==> src/rtl/mmk_deadlock_pkg.sv <==
`default_nettype none
// ============================================================================
// Module  : mmk_deadlock_pkg
// Brief   : Shared types and helpers for the MatrixMultiplicationKernel
//           deadlock detect/report stages.
// Revision: 1.0
// ============================================================================
package mmk_deadlock_pkg;

   localparam int c_MAX_PROC = 32;

   typedef enum logic [2:0] {
      IDLE   = 3'd0,
      ARM    = 3'd1,
      TRACE  = 3'd2,
      REPORT = 3'd3,
      DONE   = 3'd4
   } dl_state_t;

   function automatic int idx_w(input int n);
      return (n <= 2) ? 1 : $clog2(n);
   endfunction

   // Index of the lowest set bit; 0 when no bit is set.
   function automatic logic [7:0] lowest_set_idx(input logic [c_MAX_PROC-1:0] v);
      logic [7:0] r;
      r = '0;
      for (int i = c_MAX_PROC - 1; i >= 0; i--) begin
         if (v[i]) r = 8'(i);
      end
      return r;
   endfunction

endpackage
`default_nettype wire

==> src/rtl/mmk_dl_path_buf.sv <==
`default_nettype none
// ============================================================================
// Module  : mmk_dl_path_buf
// Brief   : Register buffer holding the traced process path, read in order.
// Revision: 1.0
// ============================================================================
module mmk_dl_path_buf #(
   parameter  int DEPTH = 8,
   parameter  int W     = 2,
   localparam int PW    = $clog2(DEPTH),
   localparam int CW    = PW + 1
) (
   input  logic          clock,
   input  logic          reset,
   input  logic          init,
   input  logic [W-1:0]  init_data,
   input  logic          push,
   input  logic [W-1:0]  push_data,
   input  logic          pop,
   input  logic          clear,
   output logic [W-1:0]  rd_data,
   output logic          rd_last,
   output logic [CW-1:0] count,
   output logic          full,
   output logic          overflow
);

   logic [W-1:0]  r_mem [DEPTH];
   logic [PW-1:0] r_wr_ptr;
   logic [PW-1:0] r_rd_ptr;
   logic [CW-1:0] r_count;
   logic          r_overflow;

   assign full     = (r_count == CW'(DEPTH));
   assign rd_data  = r_mem[r_rd_ptr];
   assign rd_last  = ({1'b0, r_rd_ptr} == (r_count - CW'(1)));
   assign count    = r_count;
   assign overflow = r_overflow;

   always_ff @(posedge clock or negedge reset) begin
      if (!reset) begin
         for (int i = 0; i < DEPTH; i++) r_mem[i] <= '0;
         r_wr_ptr   <= '0;
         r_rd_ptr   <= '0;
         r_count    <= '0;
         r_overflow <= 1'b0;
      end else if (clear) begin
         r_wr_ptr   <= '0;
         r_rd_ptr   <= '0;
         r_count    <= '0;
         r_overflow <= 1'b0;
      end else if (init) begin
         r_mem[0]   <= init_data;
         r_wr_ptr   <= PW'(1);
         r_rd_ptr   <= '0;
         r_count    <= CW'(1);
         r_overflow <= 1'b0;
      end else begin
         // A push into a full buffer is dropped and only flagged.
         if (push) begin
            if (full) begin
               r_overflow <= 1'b1;
            end else begin
               r_mem[r_wr_ptr] <= push_data;
               r_wr_ptr        <= r_wr_ptr + PW'(1);
               r_count         <= r_count + CW'(1);
            end
         end
         if (pop) r_rd_ptr <= r_rd_ptr + PW'(1);
      end
   end

endmodule
`default_nettype wire

==> src/rtl/mmk_deadlock_report_unit.sv <==
`default_nettype none
// ============================================================================
// Module  : mmk_deadlock_report_unit
// Brief   : Elects a deadlock origin, traces the token around the dependence
//           cycle and streams the visited process IDs out as a report.
// Revision: 1.0
// ============================================================================
module mmk_deadlock_report_unit
   import mmk_deadlock_pkg::*;
#(
   parameter  int PROC_NUM      = 4,
   parameter  int PATH_DEPTH    = 8,
   parameter  int TRACE_TIMEOUT = 1024,
   localparam int IDX_W         = idx_w(PROC_NUM)
) (
   input  logic                clock,
   input  logic                reset,
   input  logic [PROC_NUM-1:0] dl_detect_vec,
   input  logic [PROC_NUM-1:0] token_seen_vec,
   output logic                dl_detect_in,
   output logic [PROC_NUM-1:0] origin_vec,
   output logic                token_clear,
   output logic                rpt_valid,
   input  logic                rpt_ready,
   output logic [IDX_W-1:0]    rpt_data,
   output logic                rpt_last,
   output logic                rpt_timeout,
   output logic                busy,
   input  logic                sw_clear
);

   localparam int c_TW = $clog2(TRACE_TIMEOUT) + 1;
   localparam int c_CW = $clog2(PATH_DEPTH) + 1;

   dl_state_t         r_state, w_next;
   logic [IDX_W-1:0]  r_origin_idx, r_last_idx;
   logic [c_TW-1:0]   r_timer;
   logic              r_dl_detect_in, r_timeout;

   logic [PROC_NUM-1:0] w_origin_oh, w_others;
   logic [IDX_W-1:0]    w_cand, w_detect_idx, w_buf_data;
   logic [c_CW-1:0]     w_buf_count, w_count_eff;
   logic                w_append, w_grow, w_drop, w_home, w_expire;
   logic                w_buf_last, w_buf_full, w_buf_ovf;
   logic                w_load_origin, w_buf_init, w_buf_pop, w_buf_clear;
   logic                w_set_dl, w_set_to, w_clear_flags, w_timer_clr, w_timer_inc;

   assign w_origin_oh  = PROC_NUM'(1) << r_origin_idx;
   assign w_others     = token_seen_vec & ~w_origin_oh;
   assign w_cand       = IDX_W'(lowest_set_idx(c_MAX_PROC'(w_others)));
   assign w_detect_idx = IDX_W'(lowest_set_idx(c_MAX_PROC'(dl_detect_vec)));

   // Append is evaluated before the home test, so home sees the updated count.
   assign w_append    = (|w_others) && (w_cand != r_last_idx);
   assign w_grow      = w_append && !w_buf_full;
   assign w_drop      = w_append && w_buf_full;
   assign w_count_eff = w_buf_count + c_CW'(w_grow);
   assign w_home      = token_seen_vec[r_origin_idx] && dl_detect_vec[r_origin_idx]
                        && (w_count_eff >= c_CW'(2));
   assign w_expire    = (r_timer == c_TW'(TRACE_TIMEOUT - 1));

   always_ff @(posedge clock or negedge reset) begin
      if (!reset) r_state <= IDLE;
      else        r_state <= w_next;
   end

   always_comb begin
      w_next        = r_state;
      origin_vec    = '0;
      token_clear   = 1'b0;
      w_load_origin = 1'b0;
      w_buf_init    = 1'b0;
      w_buf_pop     = 1'b0;
      w_buf_clear   = 1'b0;
      w_set_dl      = 1'b0;
      w_set_to      = 1'b0;
      w_clear_flags = 1'b0;
      w_timer_clr   = 1'b0;
      w_timer_inc   = 1'b0;
      case (r_state)
         IDLE: begin
            if (|dl_detect_vec) begin
               w_load_origin = 1'b1;
               w_next        = ARM;
            end
         end
         ARM: begin
            origin_vec  = w_origin_oh;
            w_set_dl    = 1'b1;
            w_buf_init  = 1'b1;
            w_timer_clr = 1'b1;
            w_next      = TRACE;
         end
         TRACE: begin
            w_timer_inc = 1'b1;
            token_clear = w_home || w_expire;
            w_set_to    = w_drop || w_expire;
            if (w_drop || w_home || w_expire) w_next = REPORT;
         end
         REPORT: begin
            if (rpt_ready) begin
               if (w_buf_last) w_next    = DONE;
               else            w_buf_pop = 1'b1;
            end
         end
         DONE: begin
            if (sw_clear) begin
               w_buf_clear   = 1'b1;
               w_clear_flags = 1'b1;
               w_next        = IDLE;
            end
         end
         default: w_next = IDLE;
      endcase
   end

   always_ff @(posedge clock or negedge reset) begin
      if (!reset) begin
         r_origin_idx   <= '0;
         r_last_idx     <= '0;
         r_timer        <= '0;
         r_dl_detect_in <= 1'b0;
         r_timeout      <= 1'b0;
      end else begin
         if (w_load_origin) r_origin_idx <= w_detect_idx;
         if (w_buf_init)                r_last_idx <= r_origin_idx;
         else if (w_timer_inc && w_grow) r_last_idx <= w_cand;
         if (w_set_dl)           r_dl_detect_in <= 1'b1;
         else if (w_clear_flags) r_dl_detect_in <= 1'b0;
         if (w_set_to)           r_timeout <= 1'b1;
         else if (w_clear_flags) r_timeout <= 1'b0;
         if (w_timer_clr) r_timer <= '0;
         else if (w_timer_inc && (r_timer != {c_TW{1'b1}})) r_timer <= r_timer + c_TW'(1);
      end
   end

   mmk_dl_path_buf #(
      .DEPTH (PATH_DEPTH),
      .W     (IDX_W)
   ) u_path_buf (
      .clock     (clock),
      .reset     (reset),
      .init      (w_buf_init),
      .init_data (r_origin_idx),
      .push      (w_timer_inc && w_append),
      .push_data (w_cand),
      .pop       (w_buf_pop),
      .clear     (w_buf_clear),
      .rd_data   (w_buf_data),
      .rd_last   (w_buf_last),
      .count     (w_buf_count),
      .full      (w_buf_full),
      .overflow  (w_buf_ovf)
   );

   assign dl_detect_in = r_dl_detect_in;
   assign rpt_valid    = (r_state == REPORT);
   assign rpt_data     = rpt_valid ? w_buf_data : '0;
   assign rpt_last     = rpt_valid && w_buf_last;
   assign rpt_timeout  = r_timeout || w_buf_ovf;
   assign busy         = (r_state != IDLE);

endmodule
`default_nettype wire

==> config.mk <==
export PLATFORM = ihp-sg13g2
export DESIGN_NAME = mmk_deadlock_report_unit
export DESIGN_NICKNAME = d
export VERILOG_FILES = /design/src/rtl/mmk_deadlock_pkg.sv /design/src/rtl/mmk_dl_path_buf.sv /design/src/rtl/mmk_deadlock_report_unit.sv
export SDC_FILE = /design/constraint.sdc
export NUM_CORES = 1
export LEC_CHECK = 0
export BUFFER_PORTS_ARGS = -buffer_cell sg13g2_buf_2
export CAP_MARGIN = 20
export CORE_MARGIN = 20
export CORE_UTILIZATION = 64
export CTS_CLUSTER_SIZE = 8
export DETAILED_ROUTE_END_ITERATION = 8
export PLACE_DENSITY_LB_ADDON = 0.3
export SKIP_CTS_REPAIR_TIMING = 1
export SLEW_MARGIN = 20
export SYNTH_ARGS = -nofsm -noshare
export SYNTH_HDL_FRONTEND = slang
export SYNTH_SLANG_ARGS = --single-unit
==> constraint.sdc <==
create_clock -name clock -period 2.5 [get_ports clock]
set_clock_uncertainty 0.05 [all_clocks]
set_input_delay 0.125 -clock clock [delete_from_list [all_inputs] [get_ports clock]]
set_output_delay 0.125 -clock clock [all_outputs]
set_load 0.05 [all_outputs]
==> results of run 1 <==
## Yosys cell counts, drive strengths merged (6+ instances only)
library cell,n
inv,23
nor3,12
nor2,22
a22oi,8
buf,12
nand3b,6
nand3,16
nand2b,9
a21o,6
nor4,8
dfrbpq,47
nand2,27
mux2,17
nand4,7
a21oi,17
xor2,9
o21ai,20
## worst paths after layout
| check | startpoint | end | slack [ns] | cells past startpoint |
|---|---|---|---|---|
| max | r_origin_idx[0] | token_clear | 0.45 | 10 |
| min in group asynchronous | reset | u_path_buf.r_mem[8] | 0.07 | 1 |
| max reg2reg | r_origin_idx[0] | u_path_buf.r_mem[11] | 0.45 | 10 |
| max in group asynchronous | reset | r_timeout | 1.55 | 4 |
| min | sw_clear | r_state[2] | 0.05 | 3 |
| min reg2reg | r_timer[4] | r_timer[4] | 0.25 | 2 |
## per-stage QoR
stage | cells | instance area [um2] | setup slack, ns | total power (W) | hold slack [ns]
after detailed placement | 333 | 5230 | 0.490 | 0.00259 | 0.234
final | 343 | 5370 | 0.448 | 0.00287 | 0.0508
after global placement | 333 | 5230 | 0.637 | 0.00255 | 0.228
after CTS | 343 | 5370 | 0.447 | 0.00287 | 0.0393
after global routing | 343 | 5370 | 0.236 | 0.00303 | 0.0562
after floorplan | 300 | 5040 | 1.06 | 0.00236 | 0.172
## final cells by class
class                           count  area, um2  area share
Clock buffer                        9        131      0.0243
Clock inverter                      1       5.44     0.00101
Inverter                           23        127      0.0237
Multi-Input combinational cell    218       2430       0.453
Sequential cell                    47       2300       0.429
Timing Repair Buffer               45        368      0.0686
## sequential cells by signal (all words and copies together) (netlist names)
register	flops
u_path_buf.r_mem	16
r_timer	11
u_path_buf.count	4
r_state	3
u_path_buf.r_rd_ptr	3
u_path_buf.r_wr_ptr	3
r_last_idx	2
r_origin_idx	2
dl_detect_in	1
r_timeout	1
u_path_buf.overflow	1
## per-layer routing
layer	routed length (um)	vias to the layer above	part of all wire	global-route usage
Metal1	-	1190	-	-
Metal2	4590	1006	0.54	0.202
Metal3	3560	48	0.42	0.112
Metal4	342	0	0.040	0
Metal5	0	-	0	0
## cell families after synthesis
kind of cell / synth area share
AND/OR/NAND/NOR: 0.239
XOR/XNOR: 0.0375
buffers and inverters: 0.0598
flip-flops: 0.457
AO/OA/AOI/OAI: 0.113
multiplexers: 0.0933
## worst max-delay path, cell delays in order, from the launching register on
cell and delay (ns):
dfrbpq_1 0.23, buf_1 0.18, inv_2 0.10, a221oi_1 0.27, or3_1 0.16, nand4_1 0.08, buf_1 0.16, a21o_1 0.15
o21ai_1 0.08, and2_1 0.11, buf_2 0.15
## power by group through the flow
stage / Sequential (W) / Clock [W] / Combinational [W]
floorplan: 0.00144 / 0 / 0.000920
global placement: 0.00148 / 0 / 0.00108
detailed placement: 0.00148 / 0 / 0.00110
CTS: 0.00147 / 0.000298 / 0.00111
global route: 0.00149 / 0.000325 / 0.00122
finish: 0.00147 / 0.000292 / 0.00111
## layout by cell type (no fill, tap or decap), types with 5 or more instances in the layout
| cell type | synthesis | routed |
|---|---|---|
| dfrbpq_1 | 47 | 47 |
| buf_2 | 0 | 23 |
| mux2_1 | 12 | 12 |
| a22oi_1 | 8 | 8 |
| o21ai_1 | 20 | 20 |
| inv_1 | 22 | 23 |
| nor2_1 | 21 | 21 |
| a21o_1 | 6 | 6 |
| buf_4 | 3 | 9 |
| mux2_2 | 5 | 5 |
| nand3b_1 | 6 | 6 |
| nor3_1 | 11 | 11 |
| nand2_1 | 26 | 26 |
| a21oi_1 | 17 | 17 |
| nand2b_1 | 7 | 7 |
| nand3_1 | 16 | 16 |
| nand4_1 | 7 | 7 |
| buf_1 | 5 | 22 |
| nor4_1 | 6 | 6 |
| a221oi_1 | 5 | 5 |
| xor2_1 | 9 | 9 |
==> metrics.txt, run 1 <==
Clock transition at path regs=0.05 ns; GRT Residual Overflow=0; Post-Syn Area=5040 um2; Cell variety after synth=36; Yosys top cell area share=0.457; Syn Area/Cell=16.8 um2; worst-path maximum fanout=8; first-pass GRT wire length=14.0 mm; Sw Ratio=0.328; GRT Total Usage=0.0757; Initial DRC Count=152; pin count of the biggest net entering global routing=9; Root Driver=buf_4; DR vias=2244; Seq pwr share=0.512; Post-Syn Nets=312; Slew headroom=0.858; Tcrit/Tclk final=0.821; RSZ-0062 raised after global routing=false; max-cap violations=0; Most used DFF post-synth=dfrbpq_1; synthesis-stage register bit count=47; Worst EP arrival=1.88 ns; Syn Inst Count=300; initial antenna violation count=0; Clk pwr share=0.102; Req. time, crit path=2.33 ns; Static Leakage=153 nW; DR pass1 iterations=4; drc violations=0; Num CTS Buffers=9; CTS Sinks=47; cell-internal power=0.00193 W; vias in the first global route=2247; core area=7340 um2; maximum clock rate=487 MHz; CP Launch Type=flip-flop; # port buffers=23; post-DP HPWL=6.63 mm; Final nets=356; Antenna Cells=0; Slew Limit Fails=0; Post-DRT Antenna Nets=0; Synth Warn #=1; Hold Violations, Final=0; Peak VDD IR=4.89 mV; FP Rows=22; Seq/Total Area, Yosys=0.457; I/O pin cnt=24; final core occ=0.731; worst slew pin tran=0.355 ns; die height=129 um; Comb pwr share=0.386; WS Path Type=reg -> out; area leader, netlist=dfrbpq_1; PwrDens=535 nW/um2; run status=finished, final reports clean; Placer Congestion=0.463; Area contributors post-synth=dfrbpq_1 (46%), mux2_1 (4.3%), nand2_1 (3.7%); Hold/Removal Path Class=in -> reg; final WL=8.49 mm; share of cells above drive strength 1=0.134; Fillers=333; CTS HTree Levels=3; die area=16600 um2; final setup violation count=0; Initial Util=0.686; # Taps=0; Syn-to-layout area delta=6.56%; Net Switching=0.000942 W; setup_tns=0 ns; Avg WL per Cell=24.7 um; CTS tree=done; CTS max path bufs=2; Via density=6.54; Die Wd=129 um; CP Capture Type=output port; pins over their fanout limit=0; worst skew pair latency=0.23 ns; fin crit period=2.05 ns
(Power assumes the default switching activity.)
==> run 2, diff against run 1 <==
--- a/config.mk
+++ b/config.mk
@@ -5,10 +5,11 @@
 export SDC_FILE = /design/constraint.sdc
 export NUM_CORES = 1
 export LEC_CHECK = 0
+export ABC_AREA = 1
 export BUFFER_PORTS_ARGS = -buffer_cell sg13g2_buf_2
 export CAP_MARGIN = 20
 export CORE_MARGIN = 20
-export CORE_UTILIZATION = 64
+export CORE_UTILIZATION = 54
 export CTS_CLUSTER_SIZE = 8
 export DETAILED_ROUTE_END_ITERATION = 8
 export PLACE_DENSITY_LB_ADDON = 0.3
==> constraint.sdc (replaced) <==
create_clock -name clock -period 1.8 [get_ports clock]
set_clock_uncertainty 0.05 [all_clocks]
set_input_delay 0.09 -clock clock [delete_from_list [all_inputs] [get_ports clock]]
set_output_delay 0.09 -clock clock [all_outputs]
set_load 0.05 [all_outputs]
==> metrics.txt, run 2 <==
drc violations=0; Syn Area/Cell=13.6 um2; CTS Sinks=47; CTS max path bufs=2; fin crit period=1.60 ns; synthesis-stage register bit count=47; worst setup path start=r_origin_idx[1]; PwrDens=707 nW/um2; # Taps=0; Comb pwr share=0.368; final instance area=5370 um2; FF-to-FF End=u_path_buf.r_mem[2]; GRT Total Usage=0.0710; core area=8620 um2; worst-path maximum fanout=7; most frequent cells after synthesis=nand2_1 (78), inv_1 (52), dfrbpq_1 (47); Seq/Total Area, Yosys=0.467; Setup crit end=token_clear; Via density=5.88; Place WS=0.130 ns; Seq pwr share=0.525; GRT Residual Overflow=0; CTS HTree Levels=3; final WL=8.56 mm; I/O pin cnt=24; run status=finished, final reports clean; Static Leakage=224 nW; Area contributors post-synth=dfrbpq_1 (47%), nand2_1 (11%), inv_1 (5.7%); Yosys top cell area share=0.467; vias in the first global route=2450; Worst EP arrival=1.46 ns; Placer Congestion=0.478; final setup violation count=0; cell-internal power=0.00248 W; FP Rows=24; Post-Syn Area=4930 um2; Initial DRC Count=103; Most used DFF post-synth=dfrbpq_1; die area=18400 um2; Hold/Removal Path Class=in -> reg; RSZ-0062 raised after global routing=false; Num CTS Buffers=9; Final WS setup=0.203 ns; maximum clock rate=626 MHz; initial antenna violation count=0; Antenna Cells=0; post-DP HPWL=6.92 mm; worst skew pair latency=0.23 ns; r2r startpoint=r_origin_idx[0]; Slew headroom=0.860; Slew Limit Fails=0; Clk pwr share=0.107; most flop-heavy register=u_path_buf.r_mem; Cell variety after synth=28; CP Launch Type=flip-flop; share of cells above drive strength 1=0.147; DR pass1 iterations=4; Syn-to-layout area delta=8.91%; area leader, netlist=dfrbpq_1; Sw Ratio=0.347; WS Path Type=reg -> out; DR vias=2406; die height=136 um; Final nets=422; Synth Warn #=1; max-cap violations=0; CTS tree=done; CP Capture Type=output port; R2R cell count=16; Die Wd=136 um; Post-Syn Nets=374; commonest non-fill, non-tap cell in the layout=nand2_1; Syn Inst Count=362; Avg WL per Cell=20.9 um; first-pass GRT wire length=14.3 mm; Req. time, crit path=1.66 ns; Clock transition at path regs=0.05 ns; placed cell areas=5200 um2; Initial Util=0.572; Peak VDD IR=10.4 mV; Tcrit/Tclk final=0.887; setup_tns=0 ns; Hold Violations, Final=0; Root Driver=buf_4; Net Switching=0.00132 W; most frequent cells in the layout=nand2_1 (78), inv_1 (53), dfrbpq_1 (45); Post-DRT Antenna Nets=0; most numerous cell in the Yosys netlist=nand2_1; Largest register FFs=16; pins over their fanout limit=0; # port buffers=23; worst slew pin tran=0.351 ns; Reg2Reg Setup Slack=0.23 ns; pin count of the biggest net entering global routing=9
[run 2: cell count changes after synthesis, moves of 6 or more]
| cell | delta |
|---|---|
| nand2_1 | +52 |
| inv_1 | +30 |
| nor2_1 | +14 |
| mux2_1 | -12 |
| nand2_2 | +10 |
| nor3_1 | +10 |
| xor2_1 | -8 |
| nand3b_1 | -6 |
[run 2: layout make-up]
type	count	area, um2
fillers	473	3260
flip-flops and latches	47	2310
multi-input cells	255	2250
repair buffers	42	352
inverters	55	323
clock buffers	9	131
clock inverters	1	5.44
[run 2: kinds of logic (layout without fill, tap and decap cells)]
kind of cell / Yosys count / count (layout) / share of synthesized area
AOI/OAI and AO/OA: 54 / 54 / 0.108
xor gates and xnor gates: 7 / 7 / 0.0206
buffers and inverters: 60 / 107 / 0.0762
DFF: 47 / 47 / 0.467
and+or+nand+nor: 194 / 194 / 0.328
[run 2: worst min-delay path by stage]
stage / slack (ns) / start / end / cells past startpoint
floorplan: 0.14 / reset / dl_detect_in / 0
global placement: 0.23 / r_timer[4] / r_timer[4] / 2
detailed placement: 0.24 / u_path_buf.r_mem[15] / u_path_buf.r_mem[15] / 2
CTS: 0.02 / dl_detect_vec[0] / r_origin_idx[0] / 4
global route: 0.03 / sw_clear / r_state[2] / 4
finish: 0.03 / dl_detect_vec[0] / r_origin_idx[0] / 4
[run 2: stage by stage]
step	cells	utilization	power (W)	hold WS [ns]
finish	409	0.622	0.00380	0.0302
global route	409	0.622	0.00406	0.0266
CTS	406	0.619	0.00380	0.0222
detailed placement	396	0.604	0.00340	0.237
global placement	396	0.604	0.00337	0.234
floorplan	362	-	0.00301	0.137
[run 2: power by group through the flow]
stage	Sequential (W)	Combinational, W	Clock, W
detailed placement	0.00201	0.00139	0
floorplan	0.00198	0.00104	0
CTS	0.00199	0.00140	0.000417
global placement	0.00200	0.00136	0
global route	0.00202	0.00158	0.000455
finish	0.00199	0.00140	0.000406
[run 2: layer usage]
layer / wire length, um / vias to the layer above / global-route usage / part of all wire
Metal5: 0 / - / 0 / 0
Metal2: 4640 / 1049 / 0.187 / 0.54
Metal1: - / 1300 / - / -
Metal3: 3480 / 57 / 0.104 / 0.41
Metal4: 440 / 0 / 0.00364 / 0.051
[run 2: critical path, cell delays in order, from the launching register on]
cell and delay [ns]:
dfrbpq_2 0.24, a21oi_1 0.10, nand2b_1 0.14, nand2_2 0.10, nand2_2 0.06, nand2_2 0.03
nand2_2 0.08, nand2_1 0.06, nor2b_1 0.04, nor2b_1 0.06, nand2_1 0.07, a21oi_1 0.09
buf_2 0.16
